### src/rtl/seq_bist_pkg.sv
// Shared types and constants for the sequential pattern BIST controller.
// Holds the FSM state encoding, LFSR taps, MISR polynomial and default widths.
package seq_bist_pkg;

    localparam int LFSR_W_DEF = 8;
    localparam int MISR_W_DEF = 16;
    localparam int CNT_W_DEF  = 16;

    // Taps at bits 7,5,4,3 of the pattern LFSR (x^8 + x^6 + x^5 + x^4 + 1).
    localparam logic [7:0]  LFSR_TAPS = 8'hB8;
    localparam logic [15:0] MISR_POLY = 16'h1021;

    typedef enum logic [1:0] {
        ST_IDLE  = 2'd0,
        ST_RUN   = 2'd1,
        ST_DRAIN = 2'd2,
        ST_DONE  = 2'd3
    } bist_state_t;

endpackage

### src/rtl/seq_bist_misr.sv
// Single-input signature register compacting the downstream response stream.
// A synchronous clear wins over enable so a new run always starts from zero.
module seq_bist_misr
    import seq_bist_pkg::*;
#(
    parameter int W = MISR_W_DEF
) (
    input  logic         clk,
    input  logic         reset,
    input  logic         enable,
    input  logic         din,
    input  logic         clear,
    output logic [W-1:0] sig
);

    logic [W-1:0] r_sig;
    logic [W-1:0] w_sig_next;
    logic         w_fb;

    always_comb begin
        w_fb       = r_sig[W-1] ^ din;
        w_sig_next = (r_sig << 1) ^ (w_fb ? W'(MISR_POLY) : '0);
    end

    always_ff @(posedge clk or posedge reset) begin
        if (reset) begin
            r_sig <= '0;
        end else if (clear) begin
            r_sig <= '0;
        end else if (enable) begin
            r_sig <= w_sig_next;
        end
    end

    assign sig = r_sig;

endmodule

### src/rtl/seq_pattern_bist_ctrl.sv
// Drives LFSR patterns into a one-cycle-latency downstream stage and compacts its
// responses into a MISR, reporting pass/fail against a golden signature.
module seq_pattern_bist_ctrl
    import seq_bist_pkg::*;
#(
    parameter int LFSR_W = LFSR_W_DEF,
    parameter int MISR_W = MISR_W_DEF,
    parameter int CNT_W  = CNT_W_DEF
) (
    input  logic              blif_clk_net,
    input  logic              blif_reset_net,
    input  logic              start,
    input  logic              abort,
    input  logic [CNT_W-1:0]  num_patterns,
    input  logic [LFSR_W-1:0] seed,
    input  logic [MISR_W-1:0] expected_sig,
    input  logic              dut_resp,
    output logic              pat_in_1,
    output logic              pat_in_2,
    output logic              pat_in_5,
    output logic              busy,
    output logic              done,
    output logic              pass,
    output logic [MISR_W-1:0] signature
);

    bist_state_t       r_state;
    bist_state_t       w_state_next;
    logic [LFSR_W-1:0] r_lfsr;
    logic [LFSR_W-1:0] w_lfsr_next;
    logic [CNT_W-1:0]  r_cnt;
    logic [CNT_W-1:0]  w_cnt_next;
    logic [CNT_W-1:0]  r_num;
    logic [CNT_W-1:0]  w_num_next;
    logic [CNT_W-1:0]  w_last;
    logic              r_pass;
    logic              w_pass_next;
    logic              w_start_ok;
    logic              w_lfsr_fb;
    logic              w_misr_clear;
    logic              w_misr_en;
    logic              w_misr_fb;
    logic [MISR_W-1:0] w_misr_next;

    assign w_start_ok = start & ~abort;
    assign w_last     = r_num - CNT_W'(1);
    assign w_lfsr_fb  = ^(r_lfsr & LFSR_W'(LFSR_TAPS));

    // Signature value after the DRAIN capture, so pass can be registered on DONE entry.
    assign w_misr_fb   = signature[MISR_W-1] ^ dut_resp;
    assign w_misr_next = (signature << 1) ^ (w_misr_fb ? MISR_W'(MISR_POLY) : '0);

    always_ff @(posedge blif_clk_net or posedge blif_reset_net) begin
        if (blif_reset_net) begin
            r_state <= ST_IDLE;
            r_lfsr  <= LFSR_W'(1);
            r_cnt   <= '0;
            r_num   <= '0;
            r_pass  <= 1'b0;
        end else begin
            r_state <= w_state_next;
            r_lfsr  <= w_lfsr_next;
            r_cnt   <= w_cnt_next;
            r_num   <= w_num_next;
            r_pass  <= w_pass_next;
        end
    end

    always_comb begin
        w_state_next = r_state;
        w_lfsr_next  = r_lfsr;
        w_cnt_next   = r_cnt;
        w_num_next   = r_num;
        w_pass_next  = r_pass;
        w_misr_clear = 1'b0;
        w_misr_en    = 1'b0;

        case (r_state)
            ST_IDLE, ST_DONE: begin
                if (w_start_ok) begin
                    w_misr_clear = 1'b1;
                    w_cnt_next   = '0;
                    w_num_next   = num_patterns;
                    w_lfsr_next  = (seed == '0) ? LFSR_W'(1) : seed;
                    if (num_patterns == '0) begin
                        w_state_next = ST_DONE;
                        w_pass_next  = (expected_sig == '0);
                    end else begin
                        w_state_next = ST_RUN;
                        w_pass_next  = 1'b0;
                    end
                end
            end
            ST_RUN: begin
                if (abort) begin
                    w_state_next = ST_IDLE;
                    w_pass_next  = 1'b0;
                end else begin
                    // Response to the first pattern only arrives one cycle later.
                    w_misr_en   = (r_cnt != '0);
                    w_lfsr_next = {r_lfsr[LFSR_W-2:0], w_lfsr_fb};
                    if (r_cnt == w_last) begin
                        w_state_next = ST_DRAIN;
                    end else begin
                        w_cnt_next = r_cnt + CNT_W'(1);
                    end
                end
            end
            ST_DRAIN: begin
                if (abort) begin
                    w_state_next = ST_IDLE;
                    w_pass_next  = 1'b0;
                end else begin
                    w_misr_en    = 1'b1;
                    w_state_next = ST_DONE;
                    w_pass_next  = (w_misr_next == expected_sig);
                end
            end
            default: begin
                w_state_next = ST_IDLE;
            end
        endcase
    end

    seq_bist_misr #(
        .W(MISR_W)
    ) u_misr (
        .clk    (blif_clk_net),
        .reset  (blif_reset_net),
        .enable (w_misr_en),
        .din    (dut_resp),
        .clear  (w_misr_clear),
        .sig    (signature)
    );

    assign pat_in_1 = (r_state == ST_RUN) & r_lfsr[0];
    assign pat_in_2 = (r_state == ST_RUN) & r_lfsr[1];
    assign pat_in_5 = (r_state == ST_RUN) & r_lfsr[2];
    assign busy     = (r_state == ST_RUN) | (r_state == ST_DRAIN);
    assign done     = (r_state == ST_DONE);
    assign pass     = r_pass;

endmodule

### config.mk
export PLATFORM = ihp-sg13g2
export DESIGN_NAME = seq_pattern_bist_ctrl
export DESIGN_NICKNAME = d
export VERILOG_FILES = /design/src/rtl/seq_bist_pkg.sv /design/src/rtl/seq_bist_misr.sv /design/src/rtl/seq_pattern_bist_ctrl.sv
export SDC_FILE = /design/constraint.sdc
export NUM_CORES = 1
export LEC_CHECK = 0
export BUFFER_PORTS_ARGS = -buffer_cell sg13g2_buf_2
export CAP_MARGIN = 20
export CORE_ASPECT_RATIO = 1.1
export CORE_MARGIN = 20
export CORE_UTILIZATION = 25
export DETAILED_ROUTE_END_ITERATION = 12
export GPL_TIMING_DRIVEN = 0
export REMOVE_ABC_BUFFERS = 1
export SYNTH_ARGS = -nofsm -noshare
export SYNTH_HDL_FRONTEND = slang
export SYNTH_HIERARCHICAL = 1
export SYNTH_SLANG_ARGS = --single-unit
### constraint.sdc
create_clock -name blif_clk_net -period 1.5 [get_ports blif_clk_net]
set_input_delay 0.225 -clock blif_clk_net [delete_from_list [all_inputs] [get_ports blif_clk_net]]
set_output_delay 0.225 -clock blif_clk_net [all_outputs]
set_load 0.01 [all_outputs]
# --- Word-level counts from Yosys, hierarchy flattened ---
# Index checks and enable logic that the tools add are counted.
# Widths: inputs -> output; s select.
word_totals:
  register_bits: 59
  output_inout_bits: 22
op_classes:
  n_addsub: 2
  eq_ne: 10
  n_mux: 27
  bitwise: 8
  reduce_logical: 14
op_table:
  columns: ["op", "count"]
  rows:
  - ["$mux 16", 5]
  - ["$eq 16x16->1", 2]
  - ["$logic_not 16->1", 2]
  - ["$pmux 16 s2", 1]
  - ["$mux 8", 3]
  - ["$add 16x1->16 const B", 1]
  - ["$pmux 8 s2", 1]
  - ["$reduce_bool 16->1", 1]
  - ["$sub 16x1->16 const B", 1]
  - ["$xor 16x16->16", 1]
  - ["$mux 13", 1]
  - ["$mux 2", 5]
  - ["$logic_not 8->1", 1]
  - ["$mux 1", 8]
  - ["$ne 2x2->1 const B", 4]
  - ["$reduce_xor 8->1", 1]
  - ["$pmux 2 s3", 1]
  - ["$reduce_and 2->1", 3]
  - ["$and 1x1->1", 4]
  - ["$eq 2x2->1 const B", 2]
  - ["$reduce_and 4->1", 1]
  - ["$reduce_bool 2->1", 2]
  - ["$ne 3x3->1 const B", 1]
  - ["$pmux 1 s3", 1]
  - ["8 further kinds", 8]

# --- Longest topological paths before layout ---
# Gate-level depths: netlist of the first run.
depth:
  ltp_word: 6
  mapped_depth: 12
  ltp_nobuf: 8

# --- By module ---
# Netlist of the first run, hierarchy kept.
modules_own_cells:
  columns: ["mod", "n_inst", "cells_each", "area_per_inst_um2", "seq_area_each_um2"]
  rows:
  - ["seq_pattern_bist_ctrl", 1, 415, 5949.1, 2106.5]
  - ["seq_bist_misr", 1, 74, 1306.4, 783.8]

# --- Worst setup path after synthesis of the first run ---
# OpenSTA, ideal clock, no wires.
synth_path:
  path_type: "reg-to-reg"
  startpoint: "reg r_num[2]"
  endpoint: "reg r_cnt[3]"
  setup_ns: 0.119
  arrival_ns: 1.455
  required_time_ns: 1.381
  setup_slack_ns: -0.074
  path_stages_with_launch: 13
  n_path_buf: 4
  cell_sequence: "dfrbpq_1 > buf_4 > nor4_2 > nand4_1 > buf_2 > o21ai_1 > a22oi_1 > and2_1 > and3_1 > buf_2 > buf_8 > or4_2 > nand3_1"
synth_via:
  elab_chain_cells: 4
synth_lines:
  columns: ["item", "line", "source"]
  rows:
  - ["start: declaration", "seq_pattern_bist_ctrl.sv:33", "logic [CNT_W-1:0] r_num;"]
  - ["start signal: assignment", "seq_pattern_bist_ctrl.sv:64", "r_num <= w_num_next;"]
  - ["$sub 16x1->16", "seq_pattern_bist_ctrl.sv:46", "assign w_last = r_num - CNT_W'(1);"]
  - ["$eq 16x16->1", "seq_pattern_bist_ctrl.sv:102", "if (r_cnt == w_last) begin"]
  - ["$ne 2x2->1 (no source line)", null, null]
  - ["$reduce_and 4->1 (no source line)", null, null]
  - ["end signal: assignment", "seq_pattern_bist_ctrl.sv:63", "r_cnt <= w_cnt_next;"]
  - ["end: declaration", "seq_pattern_bist_ctrl.sv:31", "logic [CNT_W-1:0] r_cnt;"]
# Every way passes these cells.
# A chain may end at the register's enable or synchronous reset.

# --- Worst setup path after layout of the first run ---
layout_path:
  startpoint: "reg r_num[3]"
  endpoint: "reg r_cnt[11]"
# The elaborated chain is that of the path after synthesis.

==> out/metrics.cfg, run 1 <==
[global_route]
overflow=0
grt_start_max_net_pins=17
grt_use_total_pct=5.18
antenna_found_initial=0
first_global_vias=4049
grt_pass1_wl_um=26400

[placement]
portBuffers=66
dpl.hpwl_um=12900
pre_cts_ws_ns=-0.486
globalplace.congestion=0.570

[synth]
ys_ff_latch=59
avgSynthCellArea_um2=14.8
synth_comb_area_leader=simple AND/OR/NAND/NOR gates
synth.distinct_cells=36
yosys_warnings=4
synthesis.area_um2=7260
synth_xor_area_share_pct=5.40
synthSimpleGateAreaFrac_pct=29.1
synth-compound-area-share_pct=13.2
ys.flop_type=dfrbpq_1
netlist_instances=489
synth-seq-area-share_pct=39.8
yosys-mux-area-fraction_pct=4.00

[drt]
post_drt_wl_per_cell_um=27.7
dr_wl_metal4_um=573
routed_wl_um=17000
wl_metal3_um=7980
antenna_left=0
first_iter_violations=242
first_pass_iters=4
drt-vias-per-instance=6.26
drt-metal2-wl_um=8410
vias=3836
route.detailed.drc=0

[setup_path]
crit_required_ns=1.66
endpoint_kind=flop
worstPathMaxFanout=8
path_common_cell=or2_1
r2r-start=r_num[3]$_DFFE_PP0P_
worstPathArrival_ns=1.76
worstSetupStartpoint=r_num[3]$_DFFE_PP0P_
cp_top_family=simple AND/OR/NAND/NOR gates
crit_path_top_delay_cell=nor4_2
slowest_delay_ns=0.20
cp-start-kind=flop
crit_type=flop to flop
critical_path.cell_chain=nor4_2 -> nand4_1 -> buf_4 -> buf_1 -> a21oi_1 -> or2_1 -> or2_1 -> and3_2 -> buf_8 -> or4_1 -> nand3_1
crit_buf_inv=3

[sta]
slew_headroom_pct=89.5
layout_setup_ws_ns=-0.100
setup_viol=18
fin_crit_ns=1.60
fin_crit_sh_pct=107
tightest_slew_ns=0.263
drv_fanout=1
finalClockSkew_ns=0.0150
grt_setup_unrepaired=yes
fmax_mhz=625
slew_violations=0
timing.final.hold_violations=0

[cells_and_area]
drive_gt1_share_pct=24.6
n_fill_cell=1887
fin_nets=655
areaGrowthSynthToFinish_pct=23.9
final_core_utilization_pct=31.9
diodes=0

[cts]
cts_tree=built
cts_root_buf=buf_8
worstSkewPairLatency_ns=0.30
cts.htree.levels=4
ctsLongestPathBuffers=2
cts.sinks=59
clk_pin_slew_ns=0.03
numCtsBuffers=17
ctsHoldBuffers=0

[floorplanning]
num_rows=46
die_w_um=202
die_h_um=219
core_area_um2=28200
die_area_um2=44300
io_pins=67
nWellTaps=0
start_util_pct=25.7

[run_status]
violations=max-fanout violations, negative setup slack
status=finished, violations left

[pwr]
p_leak_uw=1.25
powerDensity_nw_per_um2=801
ir_drop_mv=9.40
power.total_uw=7200

[worst_hold_path]
hold_path_class=input pin to flop
hp-start=num_patterns[10]

[flow_run]
max_cap_violations=0

-- final cells by class --
| cell class | instances | area (um^2) | area share, % |
|---|---|---|---|
| repair buffers | 138 | 1300 | 14.4 |
| flip-flops and latches | 59 | 2910 | 32.4 |
| inverters | 25 | 145 | 1.62 |
| clock buffers | 17 | 749 | 8.34 |
| multi-input cells | 369 | 3860 | 42.9 |
| clock inverters | 5 | 27.2 | 0.303 |
-- where the power goes --
part           internal, uW  switching, uW  total, uW
Clock                  1600            618       2220
Combinational           865            888       1750
Sequential             2820            410       3230
-- cell usage after synthesis (15+ instances only) --
cell      number  area, um^2
nand2_1       66         479
inv_1         24         131
nor4_1        17         185
dfrbpq_1      59        2890
nand3_1       21         191
a21oi_1       36         327
nor2_1        19         138
and2_1        16         145
nor3_1        15         136
o21ai_1       45         408
buf_1         15         109
mux2_1        16         290
nand4_1       21         229
-- per-stage QoR --
step | cell area, um^2 | cells | setup TNS, ns | hold slack (ns)
2_1_floorplan | 6790 | 453 | -17.10 | 0.262
3_3_place_gp | 7380 | 519 | -57.49 | 0.271
6_report | 8990 | 613 | -1.14 | 0.0946
3_5_place_dp | 7670 | 558 | -13.46 | 0.277
5_1_grt | 8990 | 613 | -3.07 | 0.0823
4_1_cts | 8840 | 605 | -0.742 | 0.0761
-- worst reg2reg max path, stage by stage (launching register included) --
cell,delay (ns)
dfrbpq_2,0.19
nor4_2,0.20
nand4_1,0.17
buf_4,0.13
buf_1,0.08
a21oi_1,0.08
or2_1,0.09
or2_1,0.10
and3_2,0.18
buf_8,0.10
or4_1,0.08
nand3_1,0.07
-- worst paths after layout --
kind / end / slack, ns / cells past startpoint
max in group asynchronous: r_cnt[0]$_DFFE_PP0P_ / 0.49 / 5
min: r_num[10]$_DFFE_PP0P_ / 0.09 / 3
min reg2reg: r_lfsr[6]$_DFFE_PP0P_ / 0.28 / 2
max: r_cnt[11]$_DFFE_PP0P_ / -0.10 / 11
max reg2reg: r_cnt[11]$_DFFE_PP0P_ / -0.10 / 11
min in group asynchronous: u_misr/sig[7]$_DFFE_PP0P_ / 0.16 / 2
-- cells by family (layout without fill, tap and decap cells) --
group,count (synthesis),after routing
and+or+nand+nor,227,227
buffers and inverters,61,185
DFF,59,59
xor gates and xnor gates,27,27
AOI/OAI and AO/OA,99,99
muxes,16,16
-- state kept, by name, indices dropped and copies added (netlist names) --
signal and flops:
r_cnt 16, pass 1, r_state 2, u_misr/sig 16
r_lfsr 8, r_num 16
-- cells in the final DEF, fill, tap and decap left out, drive strengths merged, types with 5 or more instances in the layout --
master and instances:
buf 155, nand2 66, dfrbpq 59, o21ai 45
a21oi 36, inv 30, nand3 21, nand4 21
nor2 21, nor4 19, mux2 16, and2 16
nor3 16, xnor2 14, xor2 13, nor2b 11
or2 9, a22oi 9, or4 7, nand2b 6
a221oi 6, and4 5
-- routing by layer --
| metal | vias to the layer above | global-route usage, % | share of wire (%) |
|---|---|---|---|
| Metal3 | 95 | 8.83 | 47 |
| Metal2 | 1732 | 12.1 | 50 |
| Metal4 | 0 | 0.190 | 3.4 |
| Metal1 | 2009 | - | - |
| Metal5 | - | 0 | 0 |
-- timing repair --
action                                 4_1_cts  5_1_grt
setup endpoints to repair                   45       33
endpoints found under the hold margin        0        0
setup buffers                               25        8
resized for setup                           47       20
pin swaps                                   31       25
Power figures use the tool's default switching activity.
==> inputs of run 2 (changes only) <==
Settings changed: BUFFER_PORTS_ARGS -buffer_cell sg13g2_buf_2 to not set, DONT_BUFFER_PORTS set to 1.
Clock period 1.5 ns to 1.7 ns, I/O delays scaled along.
==> out/metrics.cfg, run 2 (synthesized netlist as in run 1, its figures left out) <==
[drt]
antenna_left=0
post_drt_wl_per_cell_um=30.3
first_iter_violations=177
route.detailed.drc=0
routed_wl_um=16700
drt-vias-per-instance=6.81
vias=3741
first_pass_iters=4

[sta]
fin_crit_sh_pct=99.0
fmax_mhz=594
slew_headroom_pct=89.6
slew_violations=0
grt_setup_unrepaired=yes
finalClockSkew_ns=0.00722
drv_fanout=1
setup_viol=0
timing.final.hold_violations=0
tightest_slew_ns=0.261
fin_crit_ns=1.68

[floorplanning]
io_pins=67
num_rows=46
core_area_um2=28200
nWellTaps=0
die_area_um2=44300
die_w_um=202
start_util_pct=25.7
die_h_um=219

[cts]
ctsLongestPathBuffers=2
ctsHoldBuffers=0
cts.sinks=59
cts.htree.levels=4
worstSkewPairLatency_ns=0.30
clk_pin_slew_ns=0.03
cts_root_buf=buf_8
cts_tree=built
numCtsBuffers=17

[worst_hold_path]
holdPathStages=2
min_to=r_num[10]$_DFFE_PP0P_
hold_path_class=input pin to flop
hp-start=num_patterns[10]

[setup_path]
crit_required_ns=1.88
crit_type=flop to flop
worstPathMaxFanout=4
r2r-start=r_num[3]$_DFFE_PP0P_
cp-start-kind=flop
rr_endpoint=r_cnt[2]$_DFFE_PP0P_
endpoint_kind=flop
rrSetupSlack_ns=0.02
reg2reg_depth=11
worstPathArrival_ns=1.86

[global_route]
grt_start_max_net_pins=17
grt_pass1_wl_um=24900
grt_use_total_pct=5.01
antenna_found_initial=0
overflow=0
first_global_vias=3550

[cells_and_area]
final_cell_area_um2=8310
drive_gt1_share_pct=11.8
stdcell_count=549
areaGrowthSynthToFinish_pct=14.5
final_core_utilization_pct=29.5
mostFrequentLayoutCells=nand2_1 (64), buf_1 (55), dfrbpq_1 (53)
fin_nets=591
final_common_cell=nand2_1
diodes=0

[placement]
placed_area_um2=7050
dp.cells=490
portBuffers=0
dpl.hpwl_um=12600
globalplace.congestion=0.579

[pwr]
ir_drop_mv=6.51
p_leak_uw=1.28
powerDensity_nw_per_um2=743

[flow_run]
max_cap_violations=0

[run_status]
violations=max-fanout violations
status=finished, violations left

## run 2: cell count changes in the layout (fill, tap and decap cells not counted), sizes merged
cell | before | now
buf | 155 | 91
## run 2: layout make-up
class / count / area [um^2]
clock buffers: 17 / 749
clock inverters: 5 / 27.2
fillers: 1905 / 19900
inverters: 25 / 143
multi-input cells: 369 / 3830
flip-flops and latches: 59 / 2900
repair buffers: 74 / 653
## run 2: critical path, cell delays in order, from the launching register on
cell and delay, ns:
dfrbpq_2 0.20, nor4_2 0.20, buf_1 0.12, nand3b_1 0.09, mux2_1 0.17, a221oi_1 0.12, and2_2 0.16, nand3_1 0.18
buf_1 0.13, buf_1 0.07, nand4_1 0.06, o21ai_1 0.06
## run 2: layer usage
metal / track usage (%) / vias up / wire length, um
Metal1: - / 1892 / -
Metal5: 0 / - / 29
Metal2: 11.9 / 1731 / 8090
Metal4: 0 / 4 / 762
Metal3: 8.47 / 114 / 7780
## run 2: repair_timing
| action | in CTS | in global routing |
|---|---|---|
| resized for setup | 16 | 30 |
| endpoints found under the setup margin | 31 | 34 |
| setup buffers | 11 | 26 |
| pin swaps | 10 | 19 |
| hold endpoints to repair | 0 | 0 |
| cloned | 0 | 0 |
## run 2: where the power goes
| group | internal, uW | total (uW) | switching, uW |
|---|---|---|---|
| Clock | 1410 | 1950 | 535 |
| Sequential | 2470 | 2860 | 384 |
| Combinational | 649 | 1360 | 715 |
| Total | 4540 | 6170 | 1630 |
## run 2: through the flow
stage	worst slack (ns)	power, uW	hold slack (ns)	TNS (ns)
final	0.0172	6170	0.0565	0
after global routing	-0.0605	6460	0.0365	-0.388
after CTS	-0.00217	6080	0.0366	-0.00217
after detailed placement	-0.299	4070	0.276	-5.63
after global placement	-1.26	4000	0.271	-39.69
after floorplan	-0.484	3670	0.262	-10.39
## run 2: how the worst max path moves through the flow
| stage | from | endpoint | cells past startpoint |
|---|---|---|---|
| final | r_num[3]$_DFFE_PP0P_ | r_cnt[2]$_DFFE_PP0P_ | 11 |
| after global placement | start | u_misr/sig[5]$_DFFE_PP0P_ | 7 |
| after floorplan | start | u_misr/sig[5]$_DFFE_PP0P_ | 7 |
| after CTS | r_num[5]$_DFFE_PP0P_ | r_cnt[12]$_DFFE_PP0P_ | 10 |
| after global routing | r_num[3]$_DFFE_PP0P_ | r_cnt[5]$_DFFE_PP0P_ | 11 |
| after detailed placement | r_num[2]$_DFFE_PP0P_ | r_cnt[12]$_DFFE_PP0P_ | 9 |
